`src/rtl/dmem_pkg.sv`:
```
// Shared types and constants for the data-memory arbiter: access sizes, load
// sign-control codes, the registered command record and the legality check.
package dmem_pkg;

    localparam int DMEM_ADDR_W = 32;
    localparam int DMEM_DATA_W = 32;

    localparam logic [1:0] SZ_BYTE = 2'b00;
    localparam logic [1:0] SZ_HALF = 2'b01;
    localparam logic [1:0] SZ_WORD = 2'b10;

    localparam logic [2:0] F3_LB  = 3'b000;
    localparam logic [2:0] F3_LH  = 3'b001;
    localparam logic [2:0] F3_LW  = 3'b010;
    localparam logic [2:0] F3_LBU = 3'b100;
    localparam logic [2:0] F3_LHU = 3'b101;

    typedef struct packed {
        logic                   we;
        logic [DMEM_ADDR_W-1:0] addr;
        logic [DMEM_DATA_W-1:0] wdata;
        logic [1:0]             size;
        logic [2:0]             funct3;
        logic                   err;
        logic                   id;
    } dmem_cmd_t;

    typedef enum logic {
        CMD_IDLE  = 1'b0,
        CMD_ISSUE = 1'b1
    } cmd_state_e;

    // Size 11 is never legal; half and word must be naturally aligned.
    function automatic logic cmd_misaligned(input logic [1:0] size, input logic [1:0] addr_lo);
        logic bad;
        case (size)
            SZ_BYTE: bad = 1'b0;
            SZ_HALF: bad = addr_lo[0];
            SZ_WORD: bad = (addr_lo != 2'b00);
            default: bad = 1'b1;
        endcase
        return bad;
    endfunction

endpackage

```
`src/rtl/dmem_rr_arb2.sv`:
```
// Two-way grant for the data-memory arbiter, round-robin on ties by default.
// Build option DMEM_ARB_FIXED_PRIO_EN: requester 0 always wins ties.
module dmem_rr_arb2 (
    input  logic       clk,
    input  logic       rst_n,
    input  logic [1:0] valid,
    output logic [1:0] grant
);

`ifdef DMEM_ARB_FIXED_PRIO_EN
    always_comb begin
        grant = 2'b00;
        if (rst_n) begin
            if (valid[0])
                grant = 2'b01;
            else if (valid[1])
                grant = 2'b10;
        end
    end
`else
    logic last_grant_reg;

    // On a tie the requester that did not win the previous accept goes next.
    always_comb begin
        grant = 2'b00;
        if (rst_n) begin
            if (valid[0] && valid[1])
                grant = last_grant_reg ? 2'b01 : 2'b10;
            else
                grant = valid;
        end
    end

    always_ff @(posedge clk or negedge rst_n) begin
        if (!rst_n)
            last_grant_reg <= 1'b1;
        else if (|grant)
            last_grant_reg <= grant[1];
    end
`endif

endmodule

```
`src/rtl/dmem_arbiter.sv`:
```
// Data-memory arbiter: grants one of two requesters per cycle, screens size and
// alignment, issues for one cycle, then returns a tagged one-cycle response.
// Build option DMEM_ARB_FIXED_PRIO_EN (see dmem_rr_arb2) selects fixed priority.
module dmem_arbiter
    import dmem_pkg::*;
#(
    parameter int ADDR_W = DMEM_ADDR_W,
    parameter int DATA_W = DMEM_DATA_W
) (
    input  logic              clk,
    input  logic              rst_n,
    input  logic              req0_valid,
    output logic              req0_ready,
    input  logic              req0_we,
    input  logic [ADDR_W-1:0] req0_addr,
    input  logic [DATA_W-1:0] req0_wdata,
    input  logic [1:0]        req0_size,
    input  logic [2:0]        req0_funct3,
    input  logic              req1_valid,
    output logic              req1_ready,
    input  logic              req1_we,
    input  logic [ADDR_W-1:0] req1_addr,
    input  logic [DATA_W-1:0] req1_wdata,
    input  logic [1:0]        req1_size,
    input  logic [2:0]        req1_funct3,
    output logic              rsp0_valid,
    output logic              rsp0_err,
    output logic              rsp1_valid,
    output logic              rsp1_err,
    output logic [DATA_W-1:0] rsp_rdata,
    output logic              mem_we,
    output logic [ADDR_W-1:0] mem_addr,
    output logic [DATA_W-1:0] mem_wdata,
    output logic [1:0]        mem_size,
    output logic [2:0]        mem_funct3,
    input  logic [DATA_W-1:0] mem_rdata
);

    logic [1:0]        req_valid;
    logic [1:0]        grant;
    logic              accept;
    logic [1:0]        req_bad;
    dmem_cmd_t         req_cmd [2];
    dmem_cmd_t         sel_cmd;
    dmem_cmd_t         cmd_reg;
    cmd_state_e        cmd_state_reg;
    cmd_state_e        cmd_state_next;
    logic              mem_issue;
    logic              rsp_valid_reg;
    logic              rsp_id_reg;
    logic              rsp_err_reg;
    logic [DATA_W-1:0] rsp_rdata_reg;
    logic [1:0]        rsp_valid_vec;
    logic [1:0]        rsp_err_vec;

    assign req_valid  = {req1_valid, req0_valid};
    assign accept     = |grant;
    assign req0_ready = grant[0];
    assign req1_ready = grant[1];

    dmem_rr_arb2 u_arb (
        .clk   (clk),
        .rst_n (rst_n),
        .valid (req_valid),
        .grant (grant)
    );

    assign req_cmd[0] = '{we: req0_we, addr: req0_addr, wdata: req0_wdata, size: req0_size,
                          funct3: req0_funct3, err: 1'b0, id: 1'b0};
    assign req_cmd[1] = '{we: req1_we, addr: req1_addr, wdata: req1_wdata, size: req1_size,
                          funct3: req1_funct3, err: 1'b0, id: 1'b1};

    genvar gi;
    generate
        for (gi = 0; gi < 2; gi++) begin : g_req
            assign req_bad[gi]       = cmd_misaligned(req_cmd[gi].size, req_cmd[gi].addr[1:0]);
            assign rsp_valid_vec[gi] = rsp_valid_reg && (rsp_id_reg == 1'(gi));
            assign rsp_err_vec[gi]   = rsp_valid_vec[gi] && rsp_err_reg;
        end
    endgenerate

    always_comb begin
        sel_cmd     = req_cmd[grant[1]];
        sel_cmd.err = req_bad[grant[1]];
    end

    // Erroneous commands still occupy the issue slot so their response keeps
    // the same two-cycle latency, but they never drive the memory port.
    always_comb begin
        cmd_state_next = CMD_IDLE;
        mem_issue      = 1'b0;
        mem_we         = 1'b0;
        mem_addr       = '0;
        mem_wdata      = '0;
        mem_size       = '0;
        mem_funct3     = '0;
        if (accept)
            cmd_state_next = CMD_ISSUE;
        if (cmd_state_reg == CMD_ISSUE && !cmd_reg.err) begin
            mem_issue  = 1'b1;
            mem_we     = cmd_reg.we;
            mem_addr   = cmd_reg.addr;
            mem_wdata  = cmd_reg.wdata;
            mem_size   = cmd_reg.size;
            mem_funct3 = cmd_reg.funct3;
        end
    end

    always_ff @(posedge clk or negedge rst_n) begin
        if (!rst_n) begin
            cmd_state_reg <= CMD_IDLE;
            cmd_reg       <= '0;
        end else begin
            cmd_state_reg <= cmd_state_next;
            if (accept)
                cmd_reg <= sel_cmd;
        end
    end

    always_ff @(posedge clk or negedge rst_n) begin
        if (!rst_n) begin
            rsp_valid_reg <= 1'b0;
            rsp_id_reg    <= 1'b0;
            rsp_err_reg   <= 1'b0;
            rsp_rdata_reg <= '0;
        end else begin
            rsp_valid_reg <= (cmd_state_reg == CMD_ISSUE);
            rsp_id_reg    <= cmd_reg.id;
            rsp_err_reg   <= (cmd_state_reg == CMD_ISSUE) && cmd_reg.err;
            rsp_rdata_reg <= (mem_issue && !cmd_reg.we) ? mem_rdata : '0;
        end
    end

    assign rsp0_valid = rsp_valid_vec[0];
    assign rsp1_valid = rsp_valid_vec[1];
    assign rsp0_err   = rsp_err_vec[0];
    assign rsp1_err   = rsp_err_vec[1];
    assign rsp_rdata  = rsp_rdata_reg;

endmodule

```
`config.mk`:
```
export PLATFORM = asap7
export DESIGN_NAME = dmem_arbiter
export DESIGN_NICKNAME = d
export VERILOG_FILES = /design/src/rtl/dmem_pkg.sv /design/src/rtl/dmem_rr_arb2.sv /design/src/rtl/dmem_arbiter.sv
export SDC_FILE = /design/constraint.sdc
export NUM_CORES = 1
export LEC_CHECK = 0
export BUFFER_PORTS_ARGS = -buffer_cell BUFx2_ASAP7_75t_R
export CORE_UTILIZATION = 25
export CORNER = BC
export DETAILED_ROUTE_END_ITERATION = 16
export PLACE_DENSITY_LB_ADDON = 0.15
export REMOVE_ABC_BUFFERS = 1
export SLEW_MARGIN = 30
export SYNTH_ARGS = -nofsm -noshare
export SYNTH_HDL_FRONTEND = slang
export SYNTH_SLANG_ARGS = --single-unit
```
`constraint.sdc`:
```
# times in ps, capacitances in fF
create_clock -name clk -period 205 [get_ports clk]
set_clock_uncertainty 5 [all_clocks]
set_input_delay 30.75 -clock clk [delete_from_list [all_inputs] [get_ports clk]]
set_output_delay 30.75 -clock clk [all_outputs]
set_load 0.5 [all_outputs]
```
`asap7_excerpts/config.mk`:
```
# Some lines of asap7/config.mk
# A value set with ?= is a default, which the design's own settings replace.
export DONT_USE_CELLS          = *x1p*_ASAP7* *xp*_ASAP7*
export DONT_USE_CELLS          += SDF* ICG*
export IO_PLACER_H             ?= M4
export IO_PLACER_V             ?= M5
export PLACE_DENSITY ?= 0.60
export MIN_ROUTING_LAYER       ?= M2
export MIN_CLK_ROUTING_LAYER   ?= M4
export MAX_ROUTING_LAYER       ?= M7
```
`asap7_excerpts/tech.lef`:
```
# Some lines of asap7/lef/asap7_tech_1x_201209.lef
LAYER M1
  TYPE ROUTING ;
  DIRECTION VERTICAL ;
  PITCH 0.036 ;
  WIDTH 0.018 ;
END M1
LAYER M2
  TYPE ROUTING ;
  DIRECTION HORIZONTAL ;
  WIDTH 0.018 ;
  PITCH 0.045 0.036 ;
END M2
LAYER M3
  TYPE ROUTING ;
  DIRECTION VERTICAL ;
  PITCH 0.036 ;
  WIDTH 0.018 ;
END M3
LAYER M4
  TYPE ROUTING ;
  DIRECTION HORIZONTAL ;
  PITCH 0.048 ;
  WIDTH 0.024 ;
END M4
LAYER M5
  TYPE ROUTING ;
  DIRECTION VERTICAL ;
  PITCH 0.048 ;
  WIDTH 0.024 ;
END M5
LAYER M6
  TYPE ROUTING ;
  DIRECTION HORIZONTAL ;
  PITCH 0.064 ;
  WIDTH 0.032 ;
END M6
LAYER M7
  TYPE ROUTING ;
  DIRECTION VERTICAL ;
  PITCH 0.064 ;
  WIDTH 0.032 ;
  TYPE ROUTING ;
  DIRECTION VERTICAL ;
END M7
# Some lines of asap7/lef/asap7sc7p5t_28_R_1x_220121a.lef
SITE asap7sc7p5t
  CLASS CORE ;
  SIZE 0.054 BY 0.270 ;
END asap7sc7p5t
```
`asap7_excerpts/setRC.tcl`:
```
# Some lines of asap7/setRC.tcl
# Resistance in kohm and capacitance in fF, per um of wire. Final timing uses extracted values instead.
set_layer_rc -layer M2 -resistance 4.62311E-02 -capacitance 1.84542E-01
set_layer_rc -layer M3 -resistance 3.63251E-02 -capacitance 1.53955E-01
set_layer_rc -layer M4 -resistance 2.03083E-02 -capacitance 1.89434E-01
set_layer_rc -layer M5 -resistance 1.93005E-02 -capacitance 1.71593E-01
set_layer_rc -layer M6 -resistance 1.18619E-02 -capacitance 1.76146E-01
set_layer_rc -layer M7 -resistance 1.25311E-02 -capacitance 1.47030E-01
set_wire_rc -signal -resistance 3.23151E-02 -capacitance 1.73323E-01
set_wire_rc -clock -resistance 5.13971E-02 -capacitance 1.44549E-01
```
`asap7_excerpts/cells.lib`:
```
/* An excerpt, not the whole library; the values are those that the flow read. Cells: for some kinds
   of gate, the type with the most total area after synthesis of the first run. It also covers part
   of the worst setup path after synthesis of the first run. Delay tables are given for some arcs of
   that path, cut to the rows and columns near its slews and loads. Of an arc's conditions, only
   those that set its delay on the path are kept. All files have the units and conditions of the
   first. Everything else is left out. */
/* asap7/lib/NLDM/asap7sc7p5t_AO_RVT_FF_nldm_211120.lib.gz */
library (asap7sc7p5t_AO_RVT_FF_nldm_211120) {
  delay_model : table_lookup;
  capacitive_load_unit (1,ff);
  leakage_power_unit : "1pW";
  time_unit : "1ps";
  voltage_unit : "1V";
  nom_temperature : 0;
  nom_voltage : 0.77;
  operating_conditions (PVT_0P77V_0C) {
    process : 1;
    temperature : 0;
    voltage : 0.77;
  }
  cell (AOI21x1_ASAP7_75t_R) {
    area : 0.11664;
    leakage_power () {
      value : 80.7926;
    }
    pin (Y) {
      direction : output;
      function : "(!A1 * !B) + (!A2 * !B)";
    }
    pin (A1) {
      direction : input;
      capacitance : 1.23979;
    }
    pin (A2) {
      direction : input;
      capacitance : 1.08977;
    }
    pin (B) {
      direction : input;
      capacitance : 1.24162;
    }
  }
}
/* asap7/lib/NLDM/asap7sc7p5t_INVBUF_RVT_FF_nldm_220122.lib.gz */
library (asap7sc7p5t_INVBUF_RVT_FF_nldm_211120) {
  lu_table_template (delay_template_7x7_x1) {
    variable_1 : input_net_transition;
    variable_2 : total_output_net_capacitance;
  }
  cell (BUFx2_ASAP7_75t_R) {
    area : 0.0729;
    pin (Y) {
      direction : output;
      function : "A";
      timing () {
        related_pin : "A";
        timing_sense : positive_unate;
        timing_type : combinational;
        cell_rise (delay_template_7x7_x1) {
          index_1 ("5, 10, 20, 40");
          index_2 ("5.76, 11.52");
          values ( \
            "19.2469, 27.0069", \
            "20.7855, 28.5441", \
            "23.4934, 31.2509", \
            "27.2907, 35.1222" \
          );
        }
      }
    }
    pin (A) {
      direction : input;
      capacitance : 0.577042;
    }
  }
}
/* asap7/lib/NLDM/asap7sc7p5t_OA_RVT_FF_nldm_211120.lib.gz */
library (asap7sc7p5t_OA_RVT_FF_nldm_211120) {
  lu_table_template (delay_template_7x7_x1) {
    variable_1 : input_net_transition;
    variable_2 : total_output_net_capacitance;
  }
  cell (OA21x2_ASAP7_75t_R) {
    area : 0.10206;
    pin (Y) {
      direction : output;
      function : "(A1 * B) + (A2 * B)";
      timing () {
        related_pin : "B";
        timing_sense : positive_unate;
        timing_type : combinational;
        when : "(A1 * !A2)";
        cell_rise (delay_template_7x7_x1) {
          index_1 ("5, 10, 20");
          index_2 ("1.44, 2.88");
          values ( \
            "16.2206, 18.7715", \
            "17.1387, 19.688", \
            "18.9316, 21.4773" \
          );
        }
      }
    }
    pin (A1) {
      direction : input;
      capacitance : 0.618357;
    }
    pin (A2) {
      direction : input;
      capacitance : 0.64849;
    }
    pin (B) {
      direction : input;
      capacitance : 0.636321;
    }
  }
}
/* asap7/lib/NLDM/asap7sc7p5t_SIMPLE_RVT_FF_nldm_211120.lib.gz */
library (asap7sc7p5t_SIMPLE_RVT_FF_nldm_250407) {
  lu_table_template (delay_template_7x7) {
    variable_1 : input_net_transition;
    variable_2 : total_output_net_capacitance;
  }
  cell (AND3x1_ASAP7_75t_R) {
    area : 0.08748;
    cell_leakage_power : 64.4823;
    leakage_power () {
      value : 64.4823;
    }
    pin (Y) {
      direction : output;
      function : "(A * B * C)";
      timing () {
        related_pin : "C";
        timing_sense : positive_unate;
        timing_type : combinational;
        cell_rise (delay_template_7x7) {
          index_1 ("20, 40");
          index_2 ("0.72, 1.44, 2.88");
          values ( \
            "19.0026, 21.6116, 26.0782", \
            "20.7297, 23.4116, 27.9541" \
          );
        }
      }
    }
    pin (A) {
      direction : input;
      capacitance : 0.653322;
    }
    pin (B) {
      direction : input;
      capacitance : 0.612447;
    }
    pin (C) {
      direction : input;
      capacitance : 0.645417;
    }
  }
  cell (OR3x1_ASAP7_75t_R) {
    area : 0.08748;
    pin (Y) {
      direction : output;
      function : "(A) + (B) + (C)";
      timing () {
        related_pin : "C";
        timing_sense : positive_unate;
        timing_type : combinational;
        cell_rise (delay_template_7x7) {
          index_1 ("5, 10");
          index_2 ("0.72, 1.44");
          values ( \
            "10.8984, 13.0172", \
            "12.4113, 14.5187" \
          );
        }
      }
    }
    pin (A) {
      direction : input;
      capacitance : 0.653695;
    }
    pin (B) {
      direction : input;
      capacitance : 0.613187;
    }
    pin (C) {
      direction : input;
      capacitance : 0.646268;
    }
  }
}
/* asap7/lib/NLDM/asap7sc7p5t_SEQ_RVT_FF_nldm_220123.lib */
library (asap7sc7p5t_SEQ_RVT_FF_nldm_220123) {
  cell (DFFASRHQNx1_ASAP7_75t_R) {
    area : 0.37908;
    leakage_power () {
      value : 190.671;
    }
    pin (QN) {
      direction : output;
      function : "IQN";
    }
    pin (CLK) {
      direction : input;
      capacitance : 0.503152;
    }
    pin (D) {
      direction : input;
      capacitance : 0.623429;
    }
    pin (RESETN) {
      direction : input;
      capacitance : 0.802909;
    }
    pin (SETN) {
      direction : input;
      capacitance : 1.16446;
    }
    ff (IQN,IQNN) {
      clear : "!SETN";
      clocked_on : "CLK";
      next_state : "!D";
      preset : "!RESETN";
    }
  }
}
```
; ---- The excerpt's cells in the synthesized netlist of the first run
[synth_cells_by_type]
columns = cell_type, count, total_area_um2
row1 = DFFASRHQNx1, 109, 41.320
row2 = AND3x1, 103, 9.010
row3 = AOI21x1, 69, 8.048
row4 = OA21x2, 70, 7.144
row5 = OR3x1, 69, 6.036
row6 = BUFx2, 27, 1.968
row7 = types not in the excerpt (17), 167, 13.793
row8 = all cells, 614, 87.320

; ---- Worst setup path after synthesis of the first run, arc by arc
; OpenSTA, ideal clock, no wires.
[synth_launch]
path_kind = register to register
launch_clk_at_ps = 0.0
[synth_path_arcs]
columns = cell_type, pins, edges, input_slew_ps, load_fF, arc_delay_ps
row1 = DFFASRHQNx1, CLK -> QN, rise -> fall, 0.0, 4.18, 49.6
row2 = NAND2x2, B -> Y, fall -> rise, 33.0, 3.51, 16.8
row3 = BUFx4f, A -> Y, rise -> rise, 19.5, 7.46, 19.9
row4 = BUFx2, A -> Y, rise -> rise, 14.5, 6.45, 22.9
row5 = AND3x1, C -> Y, rise -> rise, 22.1, 0.63, 18.9
row6 = OR3x1, C -> Y, rise -> rise, 8.9, 0.64, 11.8
row7 = OA21x2, B -> Y, rise -> rise, 6.5, 0.62, 15.1
[synth_path_end]
t_arrival_ps = 155.0
required_ps = 185.3
slack_ps = 30.4

==> results.sh, run 1 <==
export IMPL_cts_tree="built"
export IMPL_die_area_sq_um=428
export IMPL_routedWlPerCell_microns=2.06
export IMPL_initial_core_util_pct=25.5
export IMPL_p_per_area_nw_per_um2=17500
export IMPL_postSynthCellCount=614
export IMPL_crit_slowest_cell="DFFASRHQNx1"
export IMPL_max_stage_delay_ps=48
export IMPL_status="finished with violations"
export IMPL_end_kind="output port"
export IMPL_min_delay_start="mem_rdata[19]"
export IMPL_ir_worst_vdd_uv=5540
export IMPL_drtIter0Drc=147
export IMPL_synth_area_top_cells="DFFASRHQNx1 (47%), AND3x1 (10%), AOI21x1 (9.2%), OA21x2 (8.2%), NOR2x1 (7.0%)"
export IMPL_ys_seq_elements=109
export IMPL_area_growth_pct=56.5
export IMPL_intPower_mw=1.55
export IMPL_grtUsageTotal_pct=7.83
export IMPL_drc=0
export IMPL_dp_hpwl_microns=1960
export IMPL_netlist_area_sq_um=87.3
export IMPL_violations="negative setup slack"
export IMPL_cts_sinks=109
export IMPL_path_cells="INVx2, NAND2x2, BUFx6f, BUFx12f, NOR2x1, BUFx3"
export IMPL_placementRows=68
export IMPL_r2r_end="cmd_reg[1]$_DFFE_PN0P_"
export IMPL_finalSetupViolations=73
export IMPL_synth_seq_area_share_pct=47.3
export IMPL_rsz0062_at_grt="yes"
export IMPL_min_path_type="in -> reg"
export IMPL_r2r_cells=6
export IMPL_gp_congestion=0.548
export IMPL_grt_max_degree=109
export IMPL_critPathRequiredTime_ps=169
export IMPL_finalWirelength_microns=2810
export IMPL_insertion_delay_ps=51
export IMPL_setup_ws_ps=-22.7
export IMPL_path_clk_slew_ps=28
export IMPL_startpoint="cmd_state_reg$_DFF_PN0_"
export IMPL_grt_overflow=0
export IMPL_r2r_setup_slack_ps=-8
export IMPL_boundaryPins=284
export IMPL_whs_path_depth=4
export IMPL_hold_viol_final=0
export IMPL_cts_buffers=9
export IMPL_cp_arrival_ps=192
export IMPL_worst_setup_path_type="reg -> out"
export IMPL_slew_viol_final=0
export IMPL_crit_path_start_kind="flip-flop"
export IMPL_grt_pass1_vias=7973
export IMPL_vias=8359
export IMPL_io_buffers=283
export IMPL_worst_pin_slew_ps=137
export IMPL_die_h_microns=20.7
export IMPL_dieWidth_microns=20.7
export IMPL_layout_drive_gt1_share_pct=53.5
export IMPL_final_common_cell="BUFx2"
export IMPL_synth_top_area_cell="DFFASRHQNx1"
export IMPL_synth_warnings=1
export IMPL_total_power_mw=2.39
export IMPL_post_route_min_period_ps=228
export IMPL_p_leak_nw=71.9
export IMPL_vias_per_cell=6.13
export IMPL_reg2reg_from="u_arb.last_grant_reg$_DFFE_PN1P_"
export IMPL_synth_distinct_cells=23
export IMPL_firstDrtPassIters=4
export IMPL_cts_max_level=3
export IMPL_slew_headroom_pct=57.1
export IMPL_fin_util_pct=40.0
export IMPL_cap_violations=0
export IMPL_clockBufferDepth=2
export IMPL_switching_power_mw=0.843
export IMPL_fmax_mhz=4390
export IMPL_avgSynthCellArea_sq_um=0.142
export IMPL_final_nets=1398
export IMPL_final_cell_mix="BUFx2 (472), DFFASRHQNx1 (109), TIEHIx1 (109), AND3x1 (103), OA21x2 (70)"
export IMPL_root_buffer="BUFx4"
export IMPL_grt_pass1_wl_microns=4310
export IMPL_pwr_share_clk_pct=19.9
export IMPL_min_to="rsp_rdata[19]$_DFF_PN0_"
export IMPL_power_frac_comb_pct=40.7
export IMPL_power_frac_seq_pct=39.4
export IMPL_core_sq_um=342
export IMPL_path_buf_inv=4
export IMPL_yosys_area_top_type_share_pct=47.3
export IMPL_dp_slack_ps=12.4
export IMPL_antenna_cells=0
export IMPL_crit_family="buffers and inverters"
export IMPL_worstPathMaxFanout=8
export IMPL_ant_nets=0
export IMPL_largest_reg_flops=72
export IMPL_fin_crit_sh_pct=111
export IMPL_netSwitchingFraction_pct=35.2
## area by class of cell
cell class,instances,area [sq um]
fillers,1862,205
well taps,136,3.97
repair inverters,1,0.0583
tie cells,109,4.77
clock buffers,11,1.33
flip-flops and latches,109,41.3
multi-input cells,403,39.2
repair buffers,547,43.4
clock inverters,5,0.685
inverters,42,1.94
## cell usage after synthesis
cell,number
BUFx6f,8
AND3x1,103
AND2x2,2
NAND2x2,1
OA21x2,70
DFFASRHQNx1,109
OR3x1,69
AO21x1,7
OAI21x1,1
TIEHIx1,1
AO21x2,1
OAI22x1,2
INVx5,1
AND2x4,1
NAND2x1,4
NOR2x1,70
BUFx3,19
BUFx4f,5
INVx1,39
BUFx2,27
OA211x2,3
INVx2,2
AOI21x1,69
## cell families (layout without fill, tap and decap cells)
kind of cell	count (synthesis)	after routing	synth area share, %
other	1	109	0.0501
buffers and inverters	101	606	8.37
AO/OA/AOI/OAI	153	153	19.1
flip-flops	109	109	47.3
AND/OR/NAND/NOR	250	250	25.2
## power by group through the flow
stage	Sequential, mW	Combinational, mW	Clock (mW)
6_report	0.942	0.974	0.477
5_1_grt	0.952	1.02	0.507
4_1_cts	0.939	0.946	0.493
3_3_place_gp	0.958	0.818	0
3_5_place_dp	0.960	0.817	0
2_1_floorplan	0.955	0.571	0
## per-layer routing
metal  track usage, %  routed length, microns  vias up
M1                  -                       -     3180
M2               18.8                    1140     4502
M3               13.9                    1210      552
M4               3.82                     336      125
M5               2.19                     117        0
M6                  0                       0        0
M7                  0                       0        -
## worst max-delay path by stage
stage	end	slack, ps	cells after the start
floorplan	cmd_reg[1]$_DFFE_PN0P_	-124	4
global placement	req0_ready	12	5
detailed placement	req0_ready	12	5
CTS	mem_wdata[13]	-22	6
global route	mem_wdata[7]	-31	6
finish	mem_funct3[2]	-23	6
## worst min-delay path, delay by kind of cell
kind	cells	cell delay [ps]
AND/OR/NAND/NOR	1	11
buffers and inverters	3	35
## per-stage QoR
step	instance area [sq um]	hold slack, ps	setup TNS (ps)	cells
after floorplan	86.7	-0.0417	-15734	663
after global placement	115	28.6	0	1112
after detailed placement	115	28.9	0	1112
after CTS	134	0.310	-1365	1351
after global routing	137	0.356	-1872	1363
final	137	3.52	-1278	1363
## timing repair
item | 4_1_cts | 5_1_grt
hold buffers | 210 | 1
gates cloned | 4 | 1
resized for setup | 30 | 32
endpoints found under the hold margin | 105 | 1
setup endpoints to repair | 70 | 99
setup buffers | 9 | 10
pin swaps | 2 | 3
Note: power is estimated with default switching activity, not from simulation.
==> inputs of run 2 (changes only) <==
PLACE_DENSITY = 0.52   (was unset)
PLACE_DENSITY_LB_ADDON = unset   (was 0.15)
==> run 2 against run 1 <==
The flow still finishes with violations (negative setup slack). Sequential share of layout area shrank 0.59 points. Critical path type unchanged. Cell count grew 0.51%. Sequential power grew 0.4%. Combinational power grew 7%. Worst setup slack lost 9.1 ps. Clock power shrank 5.5%.
==> results.sh, run 2 (synthesized netlist as in run 1, its figures left out) <==
export IMPL_status="finished with violations"
export IMPL_violations="negative setup slack"
export IMPL_critPathRequiredTime_ps=169
export IMPL_grt_max_degree=108
export IMPL_worst_pin_slew_ps=187
export IMPL_grt_overflow=0
export IMPL_die_area_sq_um=428
export IMPL_post_route_min_period_ps=237
export IMPL_grtUsageTotal_pct=8.03
export IMPL_core_sq_um=342
export IMPL_ir_worst_vdd_uv=4550
export IMPL_nFillCells=1756
export IMPL_boundaryPins=284
export IMPL_cts_max_level=3
export IMPL_final_nets=1405
export IMPL_cts_buffers=9
export IMPL_finalSetupViolations=106
export IMPL_gp_congestion=0.561
export IMPL_final_common_cell="BUFx2"
export IMPL_hold_ws_ps=2.93
export IMPL_grt_pass1_vias=8052
export IMPL_path_clk_slew_ps=28
export IMPL_min_path_type="in -> reg"
export IMPL_ant_nets=0
export IMPL_root_buffer="BUFx4"
export IMPL_io_buffers=283
export IMPL_drc=0
export IMPL_area_growth_pct=59.6
export IMPL_layout_drive_gt1_share_pct=54.7
export IMPL_drtIter0Drc=129
export IMPL_fmax_mhz=4220
export IMPL_total_power_mw=2.43
export IMPL_finalWirelength_microns=2880
export IMPL_firstDrtPassIters=4
export IMPL_antenna_cells=0
export IMPL_placementRows=68
export IMPL_cts_sinks=109
export IMPL_min_delay_start="mem_rdata[16]"
export IMPL_startpoint="cmd_state_reg$_DFF_PN0_"
export IMPL_slew_viol_final=0
export IMPL_cap_violations=0
export IMPL_power_frac_comb_pct=42.5
export IMPL_p_leak_nw=75.4
export IMPL_intPower_mw=1.55
export IMPL_rsz0062_at_grt="yes"
export IMPL_crit_path_start_kind="flip-flop"
export IMPL_cp_arrival_ps=201
export IMPL_clockBufferDepth=2
export IMPL_setup_ws_ps=-31.8
export IMPL_routedWlPerCell_microns=2.10
export IMPL_switching_power_mw=0.883
export IMPL_die_h_microns=20.7
export IMPL_cts_tree="built"
export IMPL_p_per_area_nw_per_um2=17500
export IMPL_worstPathMaxFanout=18
export IMPL_dieWidth_microns=20.7
export IMPL_slew_headroom_pct=41.5
export IMPL_fin_crit_sh_pct=116
export IMPL_setup_tns_ps=-2409
export IMPL_grt_pass1_wl_microns=4370
export IMPL_initial_core_util_pct=25.5
export IMPL_vias=8529
export IMPL_worst_setup_path_type="reg -> out"
export IMPL_vias_per_cell=6.23
export IMPL_reg2reg_from="u_arb.last_grant_reg$_DFFE_PN1P_"
export IMPL_largest_reg_flops=72
export IMPL_power_frac_seq_pct=38.9
export IMPL_pwr_share_clk_pct=18.6
export IMPL_netSwitchingFraction_pct=36.3
export IMPL_dp_slack_ps=16.8
export IMPL_insertion_delay_ps=53
export IMPL_end_kind="output port"
export IMPL_final_cell_mix="BUFx2 (469), DFFASRHQNx1 (109), TIEHIx1 (109), AND3x1 (103), OA21x2 (70)"
export IMPL_dp_hpwl_microns=1980
export IMPL_hold_viol_final=0
[run 2: worst paths after layout]
check / to / slack (ps) / depth (start not counted)
min in group asynchronous: u_arb.last_grant_reg$_DFFE_PN1P_ / 5 / 4
setup / recovery: mem_addr[15] / -32 / 6
setup reg to reg: cmd_reg[33]$_DFFE_PN0P_ / -24 / 6
hold / removal: rsp_rdata[16]$_DFF_PN0_ / 3 / 4
hold reg to reg: rsp_id_reg$_DFF_PN0_ / 28 / 1
max in group asynchronous: cmd_reg[34]$_DFFE_PN0P_ / 111 / 4
[run 2: metrics by stage]
step                cells  instance area (sq um)  util (%)
global placement     1117                    116      34.0
CTS                  1362                    137      40.2
global route         1370                    139      40.7
floorplan             663                   86.7         -
detailed placement   1117                    116      34.0
finish               1370                    139      40.7
[run 2: timing repair]
action	in CTS	in global routing
endpoints found under the hold margin	106	0
endpoints found under the setup margin	70	118
gates cloned	6	2
hold buffers	209	0
pin swaps	3	2
setup buffers	15	8
resized for setup	43	30
[run 2: power groups by stage]
| stage | clock network, mW | registers [mW] | logic [mW] |
|---|---|---|---|
| floorplan | 0 | 0.955 | 0.571 |
| global placement | 0 | 0.953 | 0.844 |
| detailed placement | 0 | 0.956 | 0.845 |
| CTS | 0.463 | 0.941 | 1.01 |
| global route | 0.482 | 0.956 | 1.08 |
| finish | 0.451 | 0.946 | 1.04 |
[run 2: per-layer routing]
metal  routed length, microns  track usage, %  part of all wire, %
M7                          0               0                    0
M6                          0               0                    0
M5                         94            1.89                  3.3
M4                        388            3.72                   13
M3                       1230            14.3                   43
M2                       1160            19.7                   40
[run 2: worst max-delay path: stages, from the launching register on]
cell and delay [ps]:
DFFASRHQNx1 49, INVx2 13, NAND2x2 14, BUFx3 18
BUFx12f 15, NOR2x1 12, BUFx2 15
[run 2: cell type report]
cell class	instances	area (sq um)	area share [%]
tie	109	4.77	3.42
clock buffer	10	0.991	0.711
timing repair buffer	554	45.2	32.5
inverter	42	1.94	1.39
multi-input combinational	403	40.0	28.7
tap	136	3.97	2.85
clock inverter	6	1.08	0.774
sequential	109	41.3	29.6
timing repair inverter	1	0.0875	0.0628
==> inputs of run 3 (changes only) <==
clock period = 280 ps   (was 205 ps; I/O delays follow)
==> run 3 against run 2 <==
Sequential share of layout area rose by 3.3 points. Die area did not move. Largest cell class is now registers. Sequential power fell by 27%. Clock power fell by 25%. Largest power group is now registers. Critical path type unchanged. Combinational power fell by 39%. Cell area fell by 9.9%. Register-to-register slack improved by 87 ps. The run now ends clean. Critical path depth fell by 1.
==> results.sh, run 3 (synthesized netlist as in run 1, its figures left out) <==
export IMPL_status="completed"
export IMPL_final_cells=1246
export IMPL_r2r_cells=5
export IMPL_ant_nets=0
export IMPL_boundaryPins=284
export IMPL_placementRows=68
export IMPL_crit_path_start_kind="flip-flop"
export IMPL_final_cell_mix="BUFx2 (401), DFFASRHQNx1 (109), TIEHIx1 (109), AND3x1 (103)"
export IMPL_drtIter0Drc=220
export IMPL_root_buffer="BUFx4"
export IMPL_setup_tns_ps=0
export IMPL_worst_pin_slew_ps=144
export IMPL_dp_slack_ps=62.5
export IMPL_min_delay_start="mem_rdata[29]"
export IMPL_firstDrtPassIters=4
export IMPL_end_kind="output port"
export IMPL_final_common_cell="BUFx2"
export IMPL_gp_congestion=0.570
export IMPL_reg2reg_from="u_arb.last_grant_reg$_DFFE_PN1P_"
export IMPL_vias=7842
export IMPL_insertion_delay_ps=52
export IMPL_initial_core_util_pct=25.5
export IMPL_setup_ws_ps=19.5
export IMPL_finalSetupViolations=0
export IMPL_ir_worst_vdd_uv=2690
export IMPL_grt_pass1_vias=7434
export IMPL_io_buffers=283
export IMPL_cts_sinks=109
export IMPL_pwr_share_clk_pct=20.4
export IMPL_clockBufferDepth=2
export IMPL_slew_viol_final=0
export IMPL_fmax_mhz=3840
export IMPL_r2r_end="cmd_reg[4]$_DFFE_PN0P_"
export IMPL_netSwitchingFraction_pct=37.0
export IMPL_core_sq_um=342
export IMPL_cts_max_level=3
export IMPL_dieWidth_microns=20.7
export IMPL_die_h_microns=20.7
export IMPL_grt_overflow=0
export IMPL_cts_buffers=9
export IMPL_worst_setup_path_type="reg -> out"
export IMPL_layout_drive_gt1_share_pct=47.7
export IMPL_hold_viol_final=0
export IMPL_intPower_mw=1.05
export IMPL_slew_headroom_pct=55.0
export IMPL_routedWlPerCell_microns=2.17
export IMPL_die_area_sq_um=428
export IMPL_post_route_min_period_ps=260
export IMPL_switching_power_mw=0.614
export IMPL_path_clk_slew_ps=27
export IMPL_min_to="rsp_rdata[29]$_DFF_PN0_"
export IMPL_r2r_setup_slack_ps=63
export IMPL_cts_tree="built"
export IMPL_rsz0062_at_grt="no"
export IMPL_final_nets=1281
export IMPL_worstPathMaxFanout=30
export IMPL_power_frac_seq_pct=41.6
export IMPL_grt_pass1_wl_microns=4080
export IMPL_power_frac_comb_pct=38.0
export IMPL_area_growth_pct=43.8
export IMPL_grt_max_degree=81
export IMPL_grtUsageTotal_pct=7.46
export IMPL_cap_violations=0
export IMPL_finalWirelength_microns=2700
export IMPL_largest_reg_flops=72
export IMPL_p_per_area_nw_per_um2=13200
export IMPL_fin_util_pct=36.7
export IMPL_drc=0
export IMPL_fin_crit_sh_pct=93.0
export IMPL_antenna_cells=0
export IMPL_cp_arrival_ps=213
export IMPL_p_leak_nw=62.1
export IMPL_cts_resized=0
export IMPL_critPathRequiredTime_ps=233
export IMPL_min_path_type="in -> reg"
export IMPL_dp_cells=1106
export IMPL_dp_hpwl_microns=1960
export IMPL_vias_per_cell=6.29
export IMPL_whs_path_depth=3
[run 3: metrics by stage]
stage	hold WS (ps)	cell area (sq um)	total power, mW
floorplan	11.2	86.7	1.12
global placement	28.7	114	1.29
detailed placement	28.7	114	1.29
CTS	0.318	124	1.66
global route	0.0905	126	1.72
finish	3.72	126	1.66
[run 3: worst max-delay path: stages (launching register included)]
cell and delay, ps:
DFFASRHQNx1 51, INVx2 14, NAND2x2 20, BUFx24 26, NOR2x1 13, BUFx2 16
[run 3: final cells by class]
| type | instances | area, sq um |
|---|---|---|
| fill | 1718 | 216 |
| clock inverter | 7 | 1.43 |
| inverter | 42 | 1.92 |
| timing repair buffer | 431 | 32.6 |
| tie | 109 | 4.77 |
| multi-input combinational | 403 | 38.7 |
| sequential | 109 | 41.3 |
| tap | 136 | 3.97 |
| clock buffer | 9 | 0.919 |
[run 3: per-layer routing]
metal / vias to the layer above / routed length, microns / GRT usage, %
M7: - / 0 / 0
M6: 0 / 0 / 0
M5: 0 / 90 / 2.04
M4: 97 / 357 / 3.85
M3: 538 / 1120 / 12.5
M2: 4261 / 1140 / 18.6
M1: 2946 / - / -
[run 3: power by group through the flow]
stage	Clock, mW	Sequential (mW)	Combinational (mW)
3_5_place_dp	0	0.705	0.589
6_report	0.338	0.691	0.631
2_1_floorplan	0	0.699	0.418
3_3_place_gp	0	0.706	0.586
5_1_grt	0.362	0.698	0.665
4_1_cts	0.348	0.692	0.623
[run 3: what timing repair did]
item                                    CTS  global route
hold buffers                            103            15
setup buffers                             0             6
endpoints found under the setup margin    0            31
hold endpoints to repair                104            15
[run 3: how the worst max path moves through the flow]
stage	from	endpoint	slack [ps]
2_1_floorplan	cmd_reg[1]$_DFFE_PN0P_	mem_addr[0]	-57
3_3_place_gp	rst_n	cmd_reg[52]$_DFFE_PN0P_	62
3_5_place_dp	rst_n	cmd_reg[52]$_DFFE_PN0P_	62
4_1_cts	cmd_reg[1]$_DFFE_PN0P_	mem_addr[13]	5
5_1_grt	cmd_state_reg$_DFF_PN0_	mem_addr[8]	12
6_report	cmd_state_reg$_DFF_PN0_	mem_addr[13]	20
